The PDK used here is ASAP7 with modified .lib files: the timing, capacitance and power values were changed, while the .lef, .gds and wire RC files are unchanged. All results below are for the modified .lib, and differ from what the original PDK gives.

--- config.mk ---
export PLATFORM = asap7
export DESIGN_NAME = multicycle_ctrl
export DESIGN_NICKNAME = d
export VERILOG_FILES = /design/src/rtl/multicycle_ctrl.sv
export SDC_FILE = /design/constraint.sdc
export NUM_CORES = 1
export LEC_CHECK = 0
export ABC_AREA = 1
export BUFFER_PORTS_ARGS = -buffer_cell BUFx4_ASAP7_75t_R
export CAP_MARGIN = 20
export CORE_MARGIN = 2
export CORE_UTILIZATION = 40
export CORNER = TC
export DETAILED_ROUTE_END_ITERATION = 16
export GPL_TIMING_DRIVEN = 0
export PLACE_DENSITY_LB_ADDON = 0.1
export SLEW_MARGIN = 20
export SYNTH_ARGS = -nofsm -noshare
export SYNTH_HDL_FRONTEND = slang
export SYNTH_SLANG_ARGS = --single-unit
export TC_NLDM_LIB_FILES = /design/modified/asap7sc7p5t_AO_RVT_TT_nldm_211120.lib /design/modified/asap7sc7p5t_INVBUF_RVT_TT_nldm_220122.lib /design/modified/asap7sc7p5t_OA_RVT_TT_nldm_211120.lib /design/modified/asap7sc7p5t_SIMPLE_RVT_TT_nldm_211120.lib /design/modified/asap7sc7p5t_SEQ_RVT_TT_nldm_220123.lib
--- constraint.sdc ---
# times in ps, capacitances in fF
create_clock -name clk -period 240 [get_ports clk]
set_input_delay 36 -clock clk [delete_from_list [all_inputs] [get_ports clk]]
set_output_delay 36 -clock clk [all_outputs]
set_load 1 [all_outputs]
--- src/rtl/multicycle_ctrl.sv ---
// Multi-cycle control sequencer for an RV32 datapath: FETCH/DECODE/EXECUTE/MEMORY/WRITEBACK.
// Optional performance counters (retired, cycles) are built only when MC_CTRL_PERF_EN is defined.
module multicycle_ctrl #(
    parameter int unsigned CNT_W = 32
) (
    input  logic             clk,
    input  logic             rst_n,
    input  logic             start_i,
    input  logic [31:0]      ins_i,
    input  logic             zero_i,
    input  logic             mem_ready_i,
    output logic             ir_we_o,
    output logic             pc_we_o,
    output logic             reg_write_o,
    output logic             alu_src_o,
    output logic             mem_read_o,
    output logic             mem_write_o,
    output logic             mem2reg_o,
    output logic             link_o,
    output logic             branch_o,
    output logic             jump_o,
    output logic [2:0]       op_o,
    output logic [2:0]       state_o,
    output logic             illegal_o,
    output logic [CNT_W-1:0] retired_o,
    output logic [CNT_W-1:0] cycles_o
);

    typedef enum logic [2:0] {
        S_IDLE = 3'd0, S_FETCH = 3'd1, S_DECODE = 3'd2, S_EXECUTE = 3'd3,
        S_MEMORY = 3'd4, S_WRITEBACK = 3'd5, S_HALT = 3'd7
    } state_t;

    typedef enum logic [2:0] {
        C_NONE = 3'd0, C_R = 3'd1, C_I = 3'd2, C_LW = 3'd3,
        C_SW = 3'd4, C_BEQ = 3'd5, C_JAL = 3'd6
    } cls_t;

    localparam logic [2:0] OP_AND = 3'b000;
    localparam logic [2:0] OP_OR  = 3'b001;
    localparam logic [2:0] OP_ADD = 3'b010;
    localparam logic [2:0] OP_SUB = 3'b110;
    localparam logic [2:0] OP_SLT = 3'b111;

    state_t     state_q, state_d;
    cls_t       cls_q, cls_d;
    logic [2:0] op_q, op_d;
    cls_t       dec_cls;
    logic [2:0] dec_op;
    logic       dec_ok;
    logic       alu_f3_ok;
    logic [2:0] alu_f3_op;
    logic       retire;
    logic       unused_ins;

    assign unused_ins = ^{ins_i[31], ins_i[29:15], ins_i[11:7]};

    // ALU operation from funct3; ins[30] selects sub only for R-type.
    always_comb begin
        alu_f3_ok = 1'b1;
        alu_f3_op = OP_ADD;
        unique case (ins_i[14:12])
            3'b000:  alu_f3_op = (ins_i[30] && ins_i[6:0] == 7'b0110011) ? OP_SUB : OP_ADD;
            3'b111:  alu_f3_op = OP_AND;
            3'b110:  alu_f3_op = OP_OR;
            3'b010:  alu_f3_op = OP_SLT;
            default: alu_f3_ok = 1'b0;
        endcase
    end

    // Instruction class decode from the opcode.
    always_comb begin
        dec_cls = C_NONE;
        dec_op  = OP_ADD;
        dec_ok  = 1'b1;
        unique case (ins_i[6:0])
            7'b0110011: begin dec_cls = C_R;   dec_op = alu_f3_op; dec_ok = alu_f3_ok; end
            7'b0010011: begin dec_cls = C_I;   dec_op = alu_f3_op; dec_ok = alu_f3_ok; end
            7'b0000011: dec_cls = C_LW;
            7'b0100011: dec_cls = C_SW;
            7'b1100011: begin dec_cls = C_BEQ; dec_op = OP_SUB; dec_ok = (ins_i[14:12] == 3'b000); end
            7'b1101111: dec_cls = C_JAL;
            default:    dec_ok = 1'b0;
        endcase
    end

    always_ff @(posedge clk or negedge rst_n) begin
        if (!rst_n) begin
            state_q <= S_IDLE;
            cls_q   <= C_NONE;
            op_q    <= 3'b000;
        end else begin
            state_q <= state_d;
            cls_q   <= cls_d;
            op_q    <= op_d;
        end
    end

    // Next-state and control strobes, combinational from state and latched class.
    always_comb begin
        state_d     = state_q;
        cls_d       = cls_q;
        op_d        = op_q;
        retire      = 1'b0;
        ir_we_o     = 1'b0;
        pc_we_o     = 1'b0;
        reg_write_o = 1'b0;
        alu_src_o   = 1'b0;
        mem_read_o  = 1'b0;
        mem_write_o = 1'b0;
        mem2reg_o   = 1'b0;
        link_o      = 1'b0;
        branch_o    = 1'b0;
        jump_o      = 1'b0;
        op_o        = 3'b000;
        unique case (state_q)
            S_IDLE: if (start_i) state_d = S_FETCH;
            S_FETCH: begin
                mem_read_o = 1'b1;
                if (mem_ready_i) begin
                    ir_we_o = 1'b1;
                    state_d = S_DECODE;
                end
            end
            S_DECODE: begin
                if (dec_ok) begin
                    cls_d   = dec_cls;
                    op_d    = dec_op;
                    state_d = S_EXECUTE;
                end else begin
                    cls_d   = C_NONE;
                    state_d = S_HALT;
                end
            end
            S_EXECUTE: begin
                op_o      = op_q;
                alu_src_o = (cls_q == C_I) || (cls_q == C_LW) || (cls_q == C_SW);
                if (cls_q == C_BEQ) begin
                    branch_o = zero_i;
                    pc_we_o  = 1'b1;
                    retire   = 1'b1;
                    state_d  = S_FETCH;
                end else if (cls_q == C_LW || cls_q == C_SW) begin
                    state_d = S_MEMORY;
                end else begin
                    state_d = S_WRITEBACK;
                end
            end
            S_MEMORY: begin
                op_o        = OP_ADD;
                alu_src_o   = 1'b1;
                mem_read_o  = (cls_q == C_LW);
                mem_write_o = (cls_q == C_SW);
                if (mem_ready_i) begin
                    if (cls_q == C_SW) begin
                        pc_we_o = 1'b1;
                        retire  = 1'b1;
                        state_d = S_FETCH;
                    end else begin
                        state_d = S_WRITEBACK;
                    end
                end
            end
            S_WRITEBACK: begin
                reg_write_o = 1'b1;
                pc_we_o     = 1'b1;
                retire      = 1'b1;
                mem2reg_o   = (cls_q == C_LW);
                jump_o      = (cls_q == C_JAL);
                link_o      = (cls_q == C_JAL);
                op_o        = (cls_q == C_R || cls_q == C_I) ? op_q : 3'b000;
                state_d     = S_FETCH;
            end
            S_HALT: state_d = S_HALT;
            default: state_d = S_IDLE;
        endcase
    end

    assign state_o   = state_q;
    assign illegal_o = (state_q == S_HALT);

`ifdef MC_CTRL_PERF_EN
    logic [CNT_W-1:0] retired_q, cycles_q;

    // Free-running counters; both wrap naturally at 2^CNT_W.
    always_ff @(posedge clk or negedge rst_n) begin
        if (!rst_n) begin
            retired_q <= '0;
            cycles_q  <= '0;
        end else begin
            if (retire) retired_q <= retired_q + CNT_W'(1);
            if (state_q != S_IDLE && state_q != S_HALT) cycles_q <= cycles_q + CNT_W'(1);
        end
    end

    assign retired_o = retired_q;
    assign cycles_o  = cycles_q;
`else
    logic unused_retire;
    assign unused_retire = retire;
    assign retired_o     = '0;
    assign cycles_o      = '0;
`endif

endmodule

--- asap7_excerpts/config.mk ---
# From asap7/config.mk (excerpt)
# The design's config.mk overrides what is set with ?=.
export DONT_USE_CELLS          = *x1p*_ASAP7* *xp*_ASAP7*
export DONT_USE_CELLS          += SDF* ICG*
export IO_PLACER_H             ?= M4
export IO_PLACER_V             ?= M5
export MIN_ROUTING_LAYER       ?= M2
export MIN_CLK_ROUTING_LAYER   ?= M4
export MAX_ROUTING_LAYER       ?= M7
--- asap7_excerpts/tech.lef ---
# From asap7/lef/asap7_tech_1x_201209.lef (excerpt)
LAYER M2
  TYPE ROUTING ;
  DIRECTION HORIZONTAL ;
  WIDTH 0.018 ;
  PITCH 0.045 0.036 ;
END M2
LAYER M3
  TYPE ROUTING ;
  DIRECTION VERTICAL ;
  PITCH 0.036 ;
  WIDTH 0.018 ;
END M3
LAYER M4
  TYPE ROUTING ;
  DIRECTION HORIZONTAL ;
  PITCH 0.048 ;
  WIDTH 0.024 ;
END M4
LAYER M5
  TYPE ROUTING ;
  DIRECTION VERTICAL ;
  PITCH 0.048 ;
  WIDTH 0.024 ;
END M5
LAYER M6
  TYPE ROUTING ;
  DIRECTION HORIZONTAL ;
  PITCH 0.064 ;
  WIDTH 0.032 ;
END M6
LAYER M7
  TYPE ROUTING ;
  DIRECTION VERTICAL ;
  PITCH 0.064 ;
  WIDTH 0.032 ;
  TYPE ROUTING ;
  DIRECTION VERTICAL ;
END M7
# From asap7/lef/asap7sc7p5t_28_R_1x_220121a.lef (excerpt)
SITE asap7sc7p5t
  CLASS CORE ;
  SIZE 0.054 BY 0.270 ;
END asap7sc7p5t
--- asap7_excerpts/setRC.tcl ---
# From asap7/setRC.tcl (excerpt)
# kohm/um and fF/um, for estimates until the routed wires are extracted.
set_layer_rc -layer M2 -resistance 4.62311E-02 -capacitance 1.84542E-01
set_layer_rc -layer M3 -resistance 3.63251E-02 -capacitance 1.53955E-01
set_layer_rc -layer M4 -resistance 2.03083E-02 -capacitance 1.89434E-01
set_layer_rc -layer M5 -resistance 1.93005E-02 -capacitance 1.71593E-01
set_layer_rc -layer M6 -resistance 1.18619E-02 -capacitance 1.76146E-01
set_layer_rc -layer M7 -resistance 1.25311E-02 -capacitance 1.47030E-01
set_wire_rc -signal -resistance 3.23151E-02 -capacitance 1.73323E-01
set_wire_rc -clock -resistance 5.13971E-02 -capacitance 1.44549E-01
--- asap7_excerpts/modified/cells.lib ---
/* Modified .lib (not the original ASAP7 values) */
/* An excerpt, not the whole library; the values are the modified ones that the flow read. Cells:
   for some kinds of gate, the type with the most total area after synthesis of run 1. Some cells of
   the worst setup path after synthesis of run 1 are included. Delay tables are given for some arcs
   of that path, cut to the rows and columns near its slews and loads. Further tables are examples,
   with their first few index points only. All files have the units and conditions of the first.
   Everything else is left out. */
/* /design/modified/asap7sc7p5t_AO_RVT_TT_nldm_211120.lib (modified) */
library (asap7sc7p5t_AO_RVT_TT_nldm_211120) {
  delay_model : table_lookup;
  capacitive_load_unit (1,ff);
  leakage_power_unit : "1pW";
  time_unit : "1ps";
  voltage_unit : "1V";
  input_threshold_pct_fall : 50;
  input_threshold_pct_rise : 50;
  nom_voltage : 0.7;
  output_threshold_pct_fall : 50;
  output_threshold_pct_rise : 50;
  slew_lower_threshold_pct_fall : 10;
  slew_lower_threshold_pct_rise : 10;
  slew_upper_threshold_pct_fall : 90;
  slew_upper_threshold_pct_rise : 90;
  lu_table_template (delay_template_7x7_x1) {
    variable_1 : input_net_transition;
    variable_2 : total_output_net_capacitance;
  }
  cell (AO21x1_ASAP7_75t_R) {
    area : 0.08748;
    leakage_power () {
      value : 185.639;
    }
    pin (Y) {
      direction : output;
      function : "(A1 * A2) + (B)";
      max_capacitance : 46.08;
      timing () {
        related_pin : "A1";
        timing_sense : positive_unate;
        timing_type : combinational;
        cell_rise (delay_template_7x7_x1) {
          index_1 ("5, 10, 20");
          index_2 ("0.72, 1.44, 2.88");
          values ( \
            "11.6117, 13.8907, 18.032", \
            "12.3832, 14.6612, 18.7987", \
            "13.8005, 16.0809, 20.2268" \
          );
        }
      }
    }
    pin (A1) {
      direction : input;
      capacitance : 0.639429;
    }
    pin (A2) {
      direction : input;
      capacitance : 0.655523;
    }
    pin (B) {
      direction : input;
      capacitance : 0.656348;
    }
  }
}
/* /design/modified/asap7sc7p5t_INVBUF_RVT_TT_nldm_220122.lib (modified) */
library (asap7sc7p5t_INVBUF_RVT_TT_nldm_211120) {
  lu_table_template (delay_template_7x7_x1) {
    variable_1 : input_net_transition;
    variable_2 : total_output_net_capacitance;
  }
  power_lut_template (power_template_7x7_x1) {
    variable_1 : input_transition_time;
    variable_2 : total_output_net_capacitance;
  }
  cell (BUFx2_ASAP7_75t_R) {
    area : 0.0729;
    leakage_power () {
      value : 222.374;
    }
    pin (Y) {
      direction : output;
      function : "A";
      max_capacitance : 92.16;
      timing () {
        related_pin : "A";
        timing_sense : positive_unate;
        timing_type : combinational;
        cell_rise (delay_template_7x7_x1) {
          index_1 ("20, 40");
          index_2 ("1.44, 2.88");
          values ( \
            "17.7662, 20.412", \
            "22.1033, 24.832" \
          );
        }
      }
      internal_power () {
        related_pin : "A";
        rise_power (power_template_7x7_x1) {
          index_1 ("5, 10, 20");
          index_2 ("1.44, 2.88, 5.76");
          values ( \
            "0.147724, 0.154788, 0.161168", \
            "0.144626, 0.151104, 0.158328", \
            "0.138177, 0.142312, 0.146951" \
          );
        }
      }
    }
    pin (A) {
      direction : input;
      capacitance : 0.560993;
    }
  }
  cell (INVx1_ASAP7_75t_R) {
    area : 0.04374;
    leakage_power () {
      value : 74.6918;
    }
    pin (Y) {
      direction : output;
      function : "!A";
      max_capacitance : 46.08;
    }
    pin (A) {
      direction : input;
      capacitance : 0.700519;
    }
  }
  cell (INVx2_ASAP7_75t_R) {
    area : 0.05832;
    pin (Y) {
      direction : output;
      function : "!A";
      max_capacitance : 92.16;
      timing () {
        related_pin : "A";
        timing_sense : negative_unate;
        timing_type : combinational;
        cell_rise (delay_template_7x7_x1) {
          index_1 ("40, 80");
          index_2 ("2.88, 5.76, 11.52");
          values ( \
            "24.1002, 33.3734, 47.5202", \
            "32.6911, 45.7204, 64.6428" \
          );
        }
      }
    }
    pin (A) {
      direction : input;
      capacitance : 1.34788;
    }
  }
}
/* /design/modified/asap7sc7p5t_OA_RVT_TT_nldm_211120.lib (modified) */
library (asap7sc7p5t_OA_RVT_TT_nldm_211120) {
  lu_table_template (delay_template_7x7_x1) {
    variable_1 : input_net_transition;
    variable_2 : total_output_net_capacitance;
  }
  cell (OAI21x1_ASAP7_75t_R) {
    area : 0.11664;
    leakage_power () {
      value : 156.895;
    }
    pin (Y) {
      direction : output;
      function : "(!A1 * !A2) + (!B)";
      max_capacitance : 46.08;
      timing () {
        related_pin : "A1";
        timing_sense : negative_unate;
        timing_type : combinational;
        cell_rise (delay_template_7x7_x1) {
          index_1 ("5, 10, 20");
          index_2 ("0.72, 1.44, 2.88");
          values ( \
            "7.33544, 9.35879, 13.3744", \
            "8.41251, 10.4562, 14.4971", \
            "10.6466, 12.7963, 16.8514" \
          );
        }
      }
    }
    pin (A1) {
      direction : input;
      capacitance : 1.21252;
    }
    pin (A2) {
      direction : input;
      capacitance : 1.03822;
    }
    pin (B) {
      direction : input;
      capacitance : 1.36325;
    }
  }
}
/* /design/modified/asap7sc7p5t_SIMPLE_RVT_TT_nldm_211120.lib (modified) */
library (asap7sc7p5t_SIMPLE_RVT_TT_nldm_211120) {
  lu_table_template (delay_template_7x7_x1) {
    variable_1 : input_net_transition;
    variable_2 : total_output_net_capacitance;
  }
  power_lut_template (power_template_7x7_x1) {
    variable_1 : input_transition_time;
    variable_2 : total_output_net_capacitance;
  }
  cell (AND2x2_ASAP7_75t_R) {
    area : 0.08748;
    leakage_power () {
      value : 307.061;
    }
    pin (Y) {
      direction : output;
      function : "(A * B)";
      max_capacitance : 92.16;
    }
    pin (A) {
      direction : input;
      capacitance : 0.608991;
    }
    pin (B) {
      direction : input;
      capacitance : 0.663166;
    }
  }
  cell (AND4x1_ASAP7_75t_R) {
    area : 0.10206;
    pin (Y) {
      direction : output;
      function : "(A * B * C * D)";
      max_capacitance : 46.08;
      timing () {
        related_pin : "A";
        timing_sense : positive_unate;
        timing_type : combinational;
        cell_rise (delay_template_7x7_x1) {
          index_1 ("20, 40");
          index_2 ("1.44, 2.88, 5.76");
          values ( \
            "32.5876, 39.2166, 50.8665", \
            "37.5644, 44.1985, 55.9007" \
          );
        }
      }
    }
    pin (A) {
      direction : input;
      capacitance : 0.749221;
    }
    pin (B) {
      direction : input;
      capacitance : 0.696176;
    }
    pin (C) {
      direction : input;
      capacitance : 0.692123;
    }
    pin (D) {
      direction : input;
      capacitance : 0.715402;
    }
  }
  cell (NAND2x1_ASAP7_75t_R) {
    area : 0.08748;
    leakage_power () {
      value : 156.013;
    }
    pin (Y) {
      direction : output;
      function : "(!A) + (!B)";
      max_capacitance : 46.08;
      timing () {
        related_pin : "A";
        timing_sense : negative_unate;
        timing_type : combinational;
        cell_rise (delay_template_7x7_x1) {
          index_1 ("5, 10, 20");
          index_2 ("0.72, 1.44");
          values ( \
            "11.1035, 14.2752", \
            "12.939, 16.2148", \
            "16.8532, 20.0673" \
          );
        }
      }
    }
    pin (A) {
      direction : input;
      capacitance : 0.940674;
    }
    pin (B) {
      direction : input;
      capacitance : 0.940814;
    }
  }
  cell (NOR2x1_ASAP7_75t_R) {
    area : 0.08748;
    leakage_power () {
      value : 93.5516;
    }
    pin (Y) {
      direction : output;
      function : "(!A * !B)";
      max_capacitance : 46.08;
      timing () {
        related_pin : "A";
        timing_sense : negative_unate;
        timing_type : combinational;
        cell_rise (delay_template_7x7_x1) {
          index_1 ("5, 10");
          index_2 ("0.72, 1.44");
          values ( \
            "11.965, 15.582", \
            "13.9035, 17.549" \
          );
        }
      }
    }
    pin (A) {
      direction : input;
      capacitance : 0.991346;
    }
    pin (B) {
      direction : input;
      capacitance : 1.00701;
    }
  }
  cell (OR3x1_ASAP7_75t_R) {
    area : 0.08748;
    leakage_power () {
      value : 112.617;
    }
    pin (Y) {
      direction : output;
      function : "(A) + (B) + (C)";
      max_capacitance : 46.08;
      timing () {
        related_pin : "A";
        timing_sense : positive_unate;
        timing_type : combinational;
        cell_rise (delay_template_7x7_x1) {
          index_1 ("5, 10, 20");
          index_2 ("0.72, 1.44, 2.88");
          values ( \
            "9.97853, 12.2737, 16.6355", \
            "11.2353, 13.5262, 17.8948", \
            "13.3915, 15.688, 20.0615" \
          );
        }
      }
      internal_power () {
        related_pin : "C";
        rise_power (power_template_7x7_x1) {
          index_1 ("5, 10, 20");
          index_2 ("0.72, 1.44, 2.88");
          values ( \
            "0.0869386, 0.090576, 0.0937143", \
            "0.0837331, 0.087303, 0.0910107", \
            "0.0803967, 0.0831881, 0.0862386" \
          );
        }
      }
    }
    pin (A) {
      direction : input;
      capacitance : 0.520528;
    }
    pin (B) {
      direction : input;
      capacitance : 0.486695;
    }
    pin (C) {
      direction : input;
      capacitance : 0.486946;
    }
  }
  cell (TIEHIx1_ASAP7_75t_R) {
    area : 0.04374;
    leakage_power () {
      value : 0.84176;
    }
    pin (H) {
      direction : output;
      function : "1";
    }
  }
  cell (XNOR2x2_ASAP7_75t_R) {
    area : 0.16038;
    leakage_power () {
      value : 404.478;
    }
    pin (Y) {
      direction : output;
      function : "(A * B) + (!A * !B)";
      max_capacitance : 92.16;
      timing () {
        related_pin : "A";
        timing_sense : positive_unate;
        timing_type : combinational;
        when : "B";
        cell_rise (delay_template_7x7_x1) {
          index_1 ("5, 10, 20");
          index_2 ("1.44, 2.88, 5.76");
          values ( \
            "25.2488, 29.5099, 36.8276", \
            "26.5801, 30.8406, 38.1598", \
            "29.1722, 33.4186, 40.7105" \
          );
        }
      }
    }
    pin (A) {
      direction : input;
      capacitance : 0.885116;
    }
    pin (B) {
      direction : input;
      capacitance : 0.855717;
    }
  }
}
/* /design/modified/asap7sc7p5t_SEQ_RVT_TT_nldm_220123.lib (modified) */
library (asap7sc7p5t_SEQ_RVT_TT_nldm_220123) {
  lu_table_template (delay_template_7x7) {
    variable_1 : input_net_transition;
    variable_2 : total_output_net_capacitance;
  }
  power_lut_template (passive_power_template_7x1) {
    variable_1 : input_transition_time;
  }
  cell (DFFASRHQNx1_ASAP7_75t_R) {
    area : 0.37908;
    leakage_power () {
      value : 406.863;
    }
    pin (QN) {
      direction : output;
      function : "IQN";
      max_capacitance : 46.08;
      timing () {
        related_pin : "CLK";
        timing_sense : non_unate;
        timing_type : rising_edge;
        cell_fall (delay_template_7x7) {
          index_1 ("5, 10");
          index_2 ("2.88, 5.76");
          values ( \
            "59.1502, 70.9679", \
            "60.672, 72.4896" \
          );
        }
      }
    }
    pin (CLK) {
      direction : input;
      capacitance : 0.449012;
      internal_power () {
        when : "(!D * !RESETN * !SETN * !QN)";
        rise_power (passive_power_template_7x1) {
          index_1 ("5, 10");
          values ( \
            "0.344448, 0.340699" \
          );
        }
      }
    }
    pin (D) {
      direction : input;
      capacitance : 0.544829;
    }
    pin (RESETN) {
      direction : input;
      capacitance : 0.717596;
    }
    pin (SETN) {
      direction : input;
      capacitance : 1.04707;
    }
    ff (IQN,IQNN) {
      clear : "!SETN";
      clocked_on : "CLK";
      next_state : "!D";
      preset : "!RESETN";
    }
  }
}
The following results are with the modified .lib, not the original.
---- After elaboration in Yosys (flattened, before gate mapping) ----
Cells that the tools add are included.
cells by class
  shift operators ......................... 0
  multipliers ............................. 0
  bitwise gates (word level) .............. 0
  $add $sub $neg .......................... 0
  reductions and logical operators ........ 12
  equality and inequality tests ........... 24
  divide/modulo/power cells ............... 0
  magnitude comparators ................... 0
  multiplexer cells ....................... 31
operator list
  kind                count
  $mux 3              9
  $eq 3x3->1 const B  8
  $pmux 3 s7          1
  $pmux 3 s6          1
  $eq 3x2->1 const B  5
  $eq 7x6->1 const B  2
  $eq 7x7->1 const B  2
  $mux 1              13
  $pmux 3 s4          1
  $pmux 3 s3          1
  $eq 7x2->1 const B  1
  $eq 7x5->1 const B  1
  $eq 3x1->1 const B  2
  $logic_not 3->1     2
  $ne 2x2->1 const B  3
  $pmux 1 s3          2
  $pmux 3 s2          1
  $logic_or 1x1->1    4
  $pmux 1 s2          2
  $reduce_or 4->1     1
  $reduce_and 3->1    1
  $reduce_or 3->1     1
  $reduce_and 2->1    1
  $reduce_or 2->1     1
  $logic_and 1x1->1   1
word-level totals
  memories kept ........................... 0
  bits in latches ......................... 0
  logic and storage cells ................. 70
  flip-flop bits (word level) ............. 9
  output and inout bits ................... 81
  input port bits ......................... 37
  bits in writable memories ............... 0
  ROM bits ................................ 0

---- Longest topological paths before layout ----
Gate-level depths: netlist of run 1.
  depth after elaboration ................. 6
  depth in mapped cells ................... 8
  depth with buffers taken out ............ 7

---- Least setup slack after synthesis of run 1 ----
Ideal clock, no wire load.
  path type ............................... reg2out
  start ................................... register state_q[2] (netlist: state_o[2])
  end ..................................... output link_o
  data arrival time ....................... 187.8 ps
  cell stages (with the launch flop) ...... 5
  setup slack ............................. 16.2 ps
  required time ........................... 204.0 ps
  path buffers ............................ 1
  path through ............................ DFFASRHQNx1 INVx2 AND3x1 AND4x1 BUFx2
on the way
  cells in the longest elaborated chain, start to end .. 2
RTL lines
  item                    line  source
  from (decl)             45    state_t state_q, state_d;
  from (signal assigned)  93    state_q <= state_d;
  $eq 3x3->1              --
  $mux 1                  --
  to (decl)               19    output logic link_o,
Every way passes these cells.

---- Worst setup path in the final report of run 1 ----
  start ................................... register cls_q[0]
  end ..................................... output op_o[0]
on the way
  cells in the longest elaborated chain, start to end .. 4
  elaborated cells between the ends (all ways) .. 5
  classes of those cells .................. 2 x eq/ne; 2 x mux; 1 x reduce/logical
RTL lines
  item                                             line  source
  from (decl)                                      46    cls_t cls_q, cls_d;
  from (signal assigned)                           94    cls_q <= cls_d;
  $eq 3x1->1 / $eq 3x2->1 (equally long branches)  171   op_o = (cls_q == C_R || cls_q == C_I) ? op_q : 3'b000;
  $logic_or 1x1->1 *                               171
  $mux 3 *                                         171
  $pmux 3 s3 *                                     116   unique case (state_q)
  to (decl)                                        22    output logic [2:0] op_o,
Every way passes the cells marked *; elsewhere a longest branch is shown, timed or not.

---- Cells and area after synthesis of run 1, for the excerpt's cell types ----
instances and area
  library cell                   count  area (um^2)
  BUFx2                          65     4.738
  DFFASRHQNx1                    9      3.412
  OR3x1                          18     1.575
  OAI21x1                        7      0.816
  INVx1                          17     0.744
  AND2x2                         7      0.612
  NAND2x1                        7      0.612
  NOR2x1                         5      0.437
  AO21x1                         4      0.350
  INVx2                          5      0.292
  XNOR2x2                        1      0.160
  AND4x1                         1      0.102
  TIEHIx1                        1      0.044
  types not in the excerpt (14)  33     3.791
  total                          180    17.686

---- Slew, load and delay along the worst setup path after synthesis of run 1 ----
Ideal clock, no wire load.
start of the path
  path type ............................... reg2out
  launch clock arrival .................... 0.0 ps
arcs
  library cell  pins       edges         input transition (ps)  fanout  load capacitance (fF)  arc delay (ps)
  DFFASRHQNx1   CLK -> QN  rise -> fall  0.0                    7       4.93                   66.1
  INVx2         A -> Y     fall -> rise  45.1                   7       4.61                   31.0
  AND3x1        A -> Y     rise -> rise  36.5                   4       2.79                   38.0
  AND4x1        A -> Y     rise -> rise  29.1                   2       1.56                   35.4
  BUFx2         A -> Y     rise -> rise  21.4                   1       1.00                   17.3
end of the path
  data arrival time ....................... 187.8 ps
  required time ........................... 204.0 ps
  setup slack ............................. 16.2 ps

The following results are with the modified .lib, not the original.
==> reports/qor.csv, run 1 <==
metric,value,unit
Wirelength per Cell,1.37,um
final period utilization,1.04,
Iteration-0 DRC Markers,5,
Die Footprint,113,um^2
total power consumption of the routed design,422,uW
commonest cells in the synthesized netlist,"BUFx2 (65), OR3x1 (18), INVx1 (17)",
clock network latency to the later pin of the worst-skew pair,31,ps
die span in x,10.6,um
length of the first detailed-routing pass in iterations,3,
Std-Cell Rows,24,
ranking of synthesized cells by area,"BUFx2 (27%), DFFASRHQNx1 (19%), OR3x1 (8.9%)",
power density normalized to cell area,14800,nW/um^2
Final Hold Viols,0,
global routing usage summed across all routing layers,0.0512,
class of the tightest hold or removal check,in2async,
share of Yosys cell area claimed by the top area cell type,0.268,
endpoint class of the critical path,primary output,
maximum number of pins on one net before global-route repair,10,
post-synth top area cell,BUFx2,
post-route ant nets,0,
deepest clock path buffer count,2,
part of the Yosys area used for sequential elements,0.193,
CTS H-tree depth,1,
Area Growth Syn to Fin,60.9,%
"Net count, final",348,
M4 routed wirelength,59,um
post-route minimum period,249,ps
CTS Root Buffer Type,BUFx2,
residual DRC count,0,
Sinks on Clock Net,9,
Relative slew margins,0.776,
setup repair after global routing missed its margin,yes,
routed length on M3,239,um
number of violations of the max-capacitance limit,0,
CP Max Fanout,3,
Via density,4.55,
leading cell type by number of instances after synthesis,BUFx2,
pins over their slew limit,0,
register bit count reported by yosys,9,
number of primary I/O pins,118,
CTS tree,built,
depth of the worst register-to-register path,7,
leakage power figure,0.0453,uW
Syn Std Cell Area,17.7,um^2
# placed instances,331,
share of async-settable or async-resettable flops after synthesis,1.00,
vertical die dimension,10.6,um
area of the core,42.7,um^2
yosys warns,1,
share of cells above drive strength 1,0.529,
initial cell density of the core,0.414,
final setup vio count,7,
category of the worst setup path launch point,flop,
worst slack after detailed placement,-8.96,ps
Final WS setup,-9.00,ps
cell count after synthesis,180,
via count of the routed design,1629,
maximum resistive drop on vdd,3.15,mV
failing checks,negative setup slack,
post-synthesis cell type count,27,
"Top FF cell, synth",DFFASRHQNx1,
global-route wire length before repair,743,um
vias in the first global route,1519,
topmost layer with routed signal wires,M5,
cts bufs inserted,3,
number of fill cells,301,
slew at the pin closest to its max-slew limit,71.5,ps
HPWL reported at the end of detailed placement,428,um
arrival time reported for the critical path endpoint,213,ps
final std cells w/o fill,358,
result of the run,"finished, violations left",
Fin Clk Skew,2.15,ps
Post-Syn Area per Cell,0.0983,um^2
required time at the worst-slack endpoint,204,ps
Port-buffer cells,32,
routed wire length,490,um
maximum clock frequency,4.02,GHz
critical path class,reg2out,
GR Overflow Total,0,
Diodes inserted,0,
RD Place Congestion,0.514,
M2 routed wirelength after detailed routing,151,um
clock-pin slew on the worst setup and hold paths,16,ps
setup tns final,-39.0,ps
==> cell usage in the layout (no fill, tap or decap) <==
| cell | instances |
|---|---|
| AND2x4 | 1 |
| NAND2x2 | 1 |
| NAND2x1 | 7 |
| DFFASRHQNx1 | 9 |
| AND3x1 | 3 |
| BUFx6f | 3 |
| AND3x4 | 3 |
| NOR2x2 | 2 |
| OR3x4 | 1 |
| AO21x1 | 4 |
| XNOR2x2 | 1 |
| OR5x1 | 1 |
| NOR2x1 | 3 |
| TIELOx1 | 64 |
| BUFx4f | 7 |
| BUFx4 | 24 |
| OR2x2 | 6 |
| OA211x2 | 2 |
| OA21x2 | 5 |
| OAI22x1 | 5 |
| AOI211x1 | 1 |
| NAND3x1 | 1 |
| BUFx2 | 68 |
| INVx1 | 14 |
| AOI21x1 | 2 |
| AND2x2 | 6 |
| TIEHIx1 | 9 |
| AND4x1 | 1 |
| OAI21x1 | 7 |
| INVx2 | 8 |
| OR3x1 | 15 |
| OR3x2 | 3 |
| INVx3 | 1 |
| BUFx3 | 22 |
==> through the flow <==
stage	util	area, um^2	hold WS (ps)
after detailed placement	0.596	25.5	36.5
after global routing	0.667	28.5	11.1
after floorplan	-	20.8	17.4
after global placement	0.596	25.5	36.3
after CTS	0.651	27.8	12.1
final	0.667	28.5	13.0
==> power by group <==
part	switching, uW	internal, uW	leakage (uW)
clock network	16.8	11.7	0.000408
logic	148	158	0.0429
registers	11.9	74.8	0.00198
total	177	245	0.0453
==> sequential cells by signal (all words and copies together) (netlist names) <==
name and count:
cls_q 3, op_q 3, state_o 3
==> final cells by class <==
cell class                      count  area [um^2]  area share
Buffer                             66         4.90       0.172
Timing Repair Buffer               55         5.47       0.192
Clock buffer                        3        0.219     0.00768
Inverter                           22         1.09      0.0384
Multi-Input combinational cell     81         8.72       0.306
Sequential cell                     9         3.41       0.120
Tie cell                           73         3.19       0.112
Tap cell                           48         1.40      0.0492
Clock inverter                      1       0.0583     0.00205
==> path summary, 6_finish.rpt <==
kind                       slack [ps]                   start                      to
min in group clk                   26               ins_i[12]     op_q[0]$_DFFE_PN0P_
min reg2reg                        64    cls_q[2]$_DFFE_PN0P_    cls_q[2]$_DFFE_PN0P_
min                                13                   rst_n  state_o[2]$_DFFE_PN0P_
max                                -9    cls_q[0]$_DFFE_PN0P_                 op_o[0]
max reg2reg                        28  state_o[1]$_DFFE_PN0P_     op_q[2]$_DFFE_PN0P_
max in group asynchronous         213                   rst_n    cls_q[2]$_DFFE_PN0P_
==> critical path, cell delays in order, from the launching register on <==
cell and delay (ps):
DFFASRHQNx1 54, XNOR2x2 42, OR5x1 34, AND2x4 23, NOR2x2 13, BUFx4f 15
==> routing by layer <==
metal / GRT usage / vias up
M1: - / 701
M2: 0.0848 / 736
M3: 0.108 / 133
M4: 0.0337 / 59
M5: 0.0225 / 0
M6: 0 / 0
M7: 0 / -
==> timing repair <==
action | 4_1_cts | 5_1_grt
hold buffers | 1 | 0
hold endpoints to repair | 3 | 0
gates resized for setup | 12 | 13
setup buffers | 19 | 3
pin swaps | 5 | 5
endpoints found under the setup margin | 13 | 10
==> cell families (layout without fill, tap and decap cells) <==
kind of cell | after synthesis | after routing | share of synthesized area
xor gates and xnor gates | 1 | 1 | 0.00907
buffers and inverters | 88 | 147 | 0.335
AOI/OAI and AO/OA | 26 | 26 | 0.172
DFF | 9 | 9 | 0.193
other | 2 | 73 | 0.00495
and+or+nand+nor | 54 | 54 | 0.286
Note: power is estimated with default switching activity, not from simulation.
==> run 2, diff against run 1 <==
--- a/config.mk
+++ b/config.mk
@@ -8,9 +8,12 @@
 export ABC_AREA = 1
 export BUFFER_PORTS_ARGS = -buffer_cell BUFx4_ASAP7_75t_R
 export CAP_MARGIN = 20
+export CELL_PAD_IN_SITES_DETAIL_PLACEMENT = 1
+export CELL_PAD_IN_SITES_GLOBAL_PLACEMENT = 1
 export CORE_MARGIN = 2
-export CORE_UTILIZATION = 40
+export CORE_UTILIZATION = 27
 export CORNER = TC
+export CTS_CLUSTER_SIZE = 25
 export DETAILED_ROUTE_END_ITERATION = 16
 export GPL_TIMING_DRIVEN = 0
 export PLACE_DENSITY_LB_ADDON = 0.1
The following results are with the modified .lib, not the original.
==> run 2 against run 1 <==
  * Register-to-register slack gained 5 ps
  * Global-route usage shrank 0.77 points
  * The flow still finishes with violations (negative setup slack)
  * Sequential power grew 0.8%
  * Cell count grew 3.9%
  * Via count grew 3.1%
  * Critical endpoint unchanged
  * Sequential share of layout area shrank 0.32 points
==> reports/qor.csv, run 2 (synthesis gave the netlist of run 1 again) <==
metric,value,unit,change
leakage power figure,0.0465,uW,was 0.0453 uW
highest-delay cell along the critical path,DFFASRHQNx1,,unchanged
length of the first detailed-routing pass in iterations,3,,unchanged
number of violations of the max-capacitance limit,0,,unchanged
Std-Cell Rows,29,,was 24
clock network latency to the later pin of the worst-skew pair,32,ps,was 31 ps
Diodes inserted,0,,unchanged
cts bufs inserted,3,,unchanged
failing checks,negative setup slack,,unchanged
Iteration-0 DRC Markers,50,,was 5
initial cell density of the core,0.283,,was 0.414
post-layout util,0.467,,was 0.667
result of the run,"finished, violations left",,unchanged
Final Hold Viols,0,,unchanged
number of fill cells,535,,was 301
worst slack after detailed placement,-10.8,ps,was -8.96 ps
placed standard-cell area,25.7,um^2,was 25.5 um^2
beginning of the worst register-to-register path,state_o[1]$_DFFE_PN0P_,,unchanged
global routing usage summed across all routing layers,0.0435,,was 0.0512
routed length on M3,258,um,was 239 um
"Net count, final",352,,was 348
vertical die dimension,12.1,um,was 10.6 um
final period utilization,1.06,,was 1.04
M4 routed wirelength,77,um,was 59 um
final design area excluding fillers,29.2,um^2,was 28.5 um^2
routed wire length,539,um,was 490 um
reg-to-reg endpoint,state_o[0]$_DFFE_PN0P_,,was op_q[2]$_DFFE_PN0P_
arrival time reported for the critical path endpoint,218,ps,was 213 ps
most common library cell in the layout ignoring fill and taps,BUFx2,,unchanged
depth of the worst register-to-register path,8,,was 7
post-route minimum period,254,ps,was 249 ps
die span in x,12.1,um,was 10.6 um
final hold slack,12.8,ps,was 13.0 ps
Top Family by Delay on Critical Path,simple AND/OR/NAND/NOR gates,,unchanged
Via density,4.51,,was 4.55
maximum clock frequency,3.93,GHz,was 4.02 GHz
class of the tightest hold or removal check,in2async,,unchanged
share of cells above drive strength 1,0.535,,was 0.529
maximum resistive drop on vdd,3.60,mV,was 3.15 mV
deepest clock path buffer count,2,,unchanged
HPWL reported at the end of detailed placement,461,um,was 428 um
via count of the routed design,1679,,was 1629
slew at the pin closest to its max-slew limit,72.9,ps,was 71.5 ps
most used cells in the layout excluding fill and tap cells,"BUFx2 (68), TIELOx1 (64), BUFx3 (25)",,"was BUFx2 (68), TIELOx1 (64), BUFx4 (24)"
largest stage delay on the critical path,58,ps,was 54 ps
number of primary I/O pins,118,,unchanged
GR Overflow Total,0,,unchanged
setup tns final,-51.6,ps,was -39.0 ps
clock-pin slew on the worst setup and hold paths,16,ps,about the same
maximum number of pins on one net before global-route repair,10,,unchanged
post-route ant nets,0,,unchanged
CP Max Fanout,3,,unchanged
category of the worst setup path launch point,flop,,unchanged
Die Footprint,146,um^2,was 113 um^2
Area Growth Syn to Fin,65.3,%,was 60.9%
Relative slew margins,0.772,,was 0.776
endpoint class of the critical path,primary output,,unchanged
Wirelength per Cell,1.45,um,was 1.37 um
required time at the worst-slack endpoint,204,ps,about the same
Fin Clk Skew,2.25,ps,was 2.15 ps
residual DRC count,0,,unchanged
RD Place Congestion,0.533,,was 0.514
global-route wire length before repair,829,um,was 743 um
Final WS setup,-14.2,ps,was -9.00 ps
M2 routed wirelength after detailed routing,163,um,was 151 um
CTS Root Buffer Type,BUFx2,,unchanged
Sinks on Clock Net,9,,unchanged
CTS H-tree depth,1,,unchanged
area of the core,62.6,um^2,was 42.7 um^2
Bufs and invs on worst path,1,,unchanged
register-to-register setup slack,34,ps,was 28 ps
final setup vio count,6,,was 7
setup repair after global routing missed its margin,yes,,unchanged
CTS tree,built,,unchanged
crit path cell chain,XNOR2x2 > OR5x1 > AND2x4 > NOR2x2 > BUFx4f,,unchanged
vias in the first global route,1611,,was 1519
pins over their slew limit,0,,unchanged
Levels on crit path,5,,unchanged
power density normalized to cell area,15100,nW/um^2,was 14800 nW/um^2
critical path class,reg2out,,unchanged
Port-buffer cells,32,,unchanged
[run 2: cell types whose count changed in the layout (fill, tap and decap cells not counted), sizes merged]
cell and delta:
BUF +4
[run 2: repair_timing]
| action | 4_1_cts | 5_1_grt |
|---|---|---|
| pin swaps | 6 | 8 |
| setup endpoints to repair | 13 | 11 |
| hold endpoints to repair | 0 | 1 |
| setup buffers | 23 | 5 |
| hold buffers | 0 | 1 |
| gates resized for setup | 16 | 12 |
[run 2: worst max path at each step]
stage | slack [ps] | start | to
6_report | -14 | cls_q[1]$_DFFE_PN0P_ | op_o[0]
5_1_grt | -20 | cls_q[1]$_DFFE_PN0P_ | op_o[0]
4_1_cts | -15 | cls_q[1]$_DFFE_PN0P_ | op_o[0]
3_5_place_dp | -11 | state_o[0]$_DFFE_PN0P_ | pc_we_o
3_3_place_gp | -12 | state_o[0]$_DFFE_PN0P_ | pc_we_o
2_1_floorplan | 16 | state_o[2]$_DFFE_PN0P_ | link_o
[run 2: per-layer routing]
metal  vias to the layer above  track usage  part of all wire
M1                         709            -                 -
M2                         793       0.0707              0.30
M3                         121       0.0886              0.48
M4                          56       0.0373              0.14
M5                           0       0.0171             0.074
M6                           0            0                 0
M7                           -            0                 0
[run 2: final cells by class]
| class | instances | area [um^2] | share of cell area |
|---|---|---|---|
| Clock buffer | 3 | 0.219 | 0.00748 |
| Clock inverter | 1 | 0.0583 | 0.00200 |
| Timing Repair Buffer | 60 | 5.98 | 0.204 |
| Multi-Input combinational cell | 81 | 8.76 | 0.300 |
| Tap cell | 58 | 1.69 | 0.0579 |
| Sequential cell | 9 | 3.41 | 0.117 |
| Buffer | 65 | 4.81 | 0.165 |
| Tie cell | 73 | 3.19 | 0.109 |
| Inverter | 22 | 1.11 | 0.0379 |
[run 2: stage by stage]
stage,total power (uW),cells
6_report,442,372
5_1_grt,463,372
4_1_cts,421,367
3_5_place_dp,311,341
3_3_place_gp,310,341
2_1_floorplan,250,251
[run 2: where the power goes]
part | switching, uW | internal [uW] | leakage (uW) | total (uW)
Clock | 16.9 | 11.7 | 0.000408 | 28.7
Sequential | 12.6 | 74.8 | 0.00198 | 87.4
Combinational | 155 | 171 | 0.0441 | 326
==> run 3, diff against run 2 <==
--- a/config.mk
+++ b/config.mk
@@ -13,10 +13,12 @@
 export CORE_MARGIN = 2
 export CORE_UTILIZATION = 27
 export CORNER = TC
+export CTS_BUF_LIST = BUFx4_ASAP7_75t_R
 export CTS_CLUSTER_SIZE = 25
 export DETAILED_ROUTE_END_ITERATION = 16
 export GPL_TIMING_DRIVEN = 0
 export PLACE_DENSITY_LB_ADDON = 0.1
+export RECOVER_POWER = 50
 export SLEW_MARGIN = 20
 export SYNTH_ARGS = -nofsm -noshare
 export SYNTH_HDL_FRONTEND = slang
The following results are with the modified .lib, not the original.
==> run 3 against run 2 <==
  * The flow still finishes with violations (negative setup slack)
  * Clock power grew 28%
  * Clock skew decreased by 1.0 ps
  * First-iteration DRC count increased by 44%
  * Count of clock-buffer cells in the layout unchanged
  * Flip-flop and latch count is the same
  * Utilization grew 0.63 points
  * Worst hold slack worse by 5.4 ps
  * Power is 3.1% higher
  * Maximum frequency fell by 1.9%
==> reports/qor.csv, run 3 (synthesis gave the netlist of run 1 again) <==
metric,value,unit,change
pins over their slew limit,0,,unchanged
number of primary I/O pins,118,,unchanged
Std-Cell Rows,29,,unchanged
Iteration-0 DRC Markers,72,,was 50
routed wire length,544,um,was 539 um
share of cells above drive strength 1,0.543,,was 0.535
slew at the pin closest to its max-slew limit,73.2,ps,was 72.9 ps
failing checks,negative setup slack,,unchanged
Diodes inserted,0,,unchanged
most used cells in the layout excluding fill and tap cells,"BUFx2 (66), TIELOx1 (64), BUFx3 (28)",,"was BUFx2 (68), TIELOx1 (64), BUFx3 (25)"
maximum resistive drop on vdd,3.55,mV,was 3.60 mV
Relative slew margins,0.771,,was 0.772
deepest clock path buffer count,2,,unchanged
post-route minimum period,259,ps,was 254 ps
total power consumption of the routed design,456,uW,was 442 uW
CTS Root Buffer Type,BUFx4,,was BUFx2
Area Growth Syn to Fin,67.5,%,was 65.3%
CTS tree,built,,unchanged
Final Hold Viols,0,,unchanged
endpoint class of the critical path,primary output,,unchanged
Fin Clk Skew,1.23,ps,was 2.25 ps
leakage power figure,0.0481,uW,was 0.0465 uW
number of violations of the max-capacitance limit,0,,unchanged
sw frac,0.410,,was 0.417
power density normalized to cell area,15400,nW/um^2,was 15100 nW/um^2
die span in x,12.1,um,unchanged
cts bufs inserted,3,,unchanged
RD Place Congestion,0.533,,unchanged
CTS H-tree depth,1,,unchanged
vias in the first global route,1640,,was 1611
maximum number of pins on one net before global-route repair,10,,unchanged
final std cells w/o fill,375,,was 372
area of the core,62.6,um^2,unchanged
internal power,269,uW,was 258 uW
Via density,4.48,,was 4.51
GR Overflow Total,0,,unchanged
Final WS setup,-19.0,ps,was -14.2 ps
maximum clock frequency,3.86,GHz,was 3.93 GHz
global routing usage summed across all routing layers,0.0437,,was 0.0435
clock-pin slew on the worst setup and hold paths,12,ps,was 16 ps
arrival time reported for the critical path endpoint,223,ps,was 218 ps
required time at the worst-slack endpoint,204,ps,about the same
Die Footprint,146,um^2,unchanged
combinational share of power,0.727,,was 0.737
final hold slack,7.39,ps,was 12.8 ps
critical path class,reg2out,,unchanged
setup repair after global routing missed its margin,yes,,unchanged
residual DRC count,0,,unchanged
"Net count, final",355,,was 352
Wirelength per Cell,1.45,um,about the same
class of the tightest hold or removal check,in2async,,unchanged
Port-buffer cells,32,,unchanged
CP Max Fanout,3,,unchanged
HPWL reported at the end of detailed placement,461,um,unchanged
relative contribution of sequential cells to total power,0.192,,was 0.198
category of the worst setup path launch point,flop,,unchanged
clock network latency to the later pin of the worst-skew pair,37,ps,was 32 ps
final period utilization,1.08,,was 1.06
result of the run,"finished, violations left",,unchanged
vertical die dimension,12.1,um,unchanged
final setup vio count,9,,was 6
net switching power of the design,187,uW,was 184 uW
initial cell density of the core,0.283,,unchanged
most common library cell in the layout ignoring fill and taps,BUFx2,,unchanged
proportion of power drawn by the clock network,0.081,,was 0.065
length of the first detailed-routing pass in iterations,3,,unchanged
# placed instances,341,,unchanged
via count of the routed design,1680,,was 1679
global-route wire length before repair,834,um,was 829 um
post-route ant nets,0,,unchanged
Sinks on Clock Net,9,,unchanged
[run 3: changes by cell type in the layout (fill, tap and decap cells not counted)]
cell | previous run | this run
BUFx6f | 3 | 6
BUFx3 | 25 | 28
AND3x2 | 0 | 1
BUFx2 | 68 | 66
INVx3 | 1 | 2
BUFx4f | 11 | 9
AND3x1 | 3 | 2
AND2x4 | 2 | 1
INVx2 | 9 | 8
AND2x2 | 5 | 6
BUFx4 | 21 | 22
[run 3: path summary, 6_finish.rpt]
path                                   startpoint                endpoint  slack (ps)  depth (start not counted)
min                                         rst_n  state_o[0]$_DFFE_PN0P_           7                          2
max in group asynchronous                   rst_n  state_o[2]$_DFFE_PN0P_         221                          2
min reg2reg                  cls_q[1]$_DFFE_PN0P_    cls_q[1]$_DFFE_PN0P_          64                          2
max reg2reg                state_o[2]$_DFFE_PN0P_  state_o[0]$_DFFE_PN0P_          31                          8
max                          cls_q[1]$_DFFE_PN0P_                 op_o[0]         -19                          5
min in group clk                        ins_i[12]     op_q[0]$_DFFE_PN0P_          22                          3
[run 3: stage by stage]
stage	TNS, ps	util	setup WS, ps	cell area (um^2)
detailed placement	-26.9	0.411	-10.8	25.7
CTS	-77.7	0.462	-20.0	28.9
global route	-136	0.473	-23.5	29.6
finish	-86.0	0.473	-19.0	29.6
global placement	-28.0	0.411	-12.0	25.7
floorplan	0	-	16.2	20.8
[run 3: power groups by stage]
stage / combinational (uW) / sequential [uW] / clock, uW
3_5_place_dp: 209 / 102 / 0
5_1_grt: 350 / 88.8 / 38.0
2_1_floorplan: 152 / 98.3 / 0
3_3_place_gp: 208 / 102 / 0
4_1_cts: 307 / 87.7 / 36.9
6_report: 332 / 87.7 / 36.7
[run 3: critical path, stage by stage, from the launching register on]
cell and delay [ps]:
DFFASRHQNx1 56, XNOR2x2 43, OR5x1 34, AND2x4 23, NOR2x2 13, BUFx4f 15
[run 3: metal layers]
metal	vias to the layer above	routed length, um	track usage
M5	0	36	0.0171
M4	54	72	0.0378
M3	117	263	0.0896
M7	-	0	0
M1	715	-	-
M6	0	0	0
M2	794	171	0.0702
[run 3: final cells by class]
cell class	instances	area, um^2
inverters	22	1.12
plain buffers	66	4.90
clock inverters	1	0.0583
tie cells	73	3.19
well taps	58	1.69
fillers	542	33.0
flip-flops and latches	9	3.41
clock buffers	3	0.306
repair buffers	62	6.23
multi-input cells	81	8.72
[run 3: timing repair]
item,4_1_cts,5_1_grt
setup buffers,24,5
pin swaps,7,10
gates resized for setup,21,12
endpoints found under the setup margin,13,12
hold buffers,1,0
hold endpoints to repair,9,0
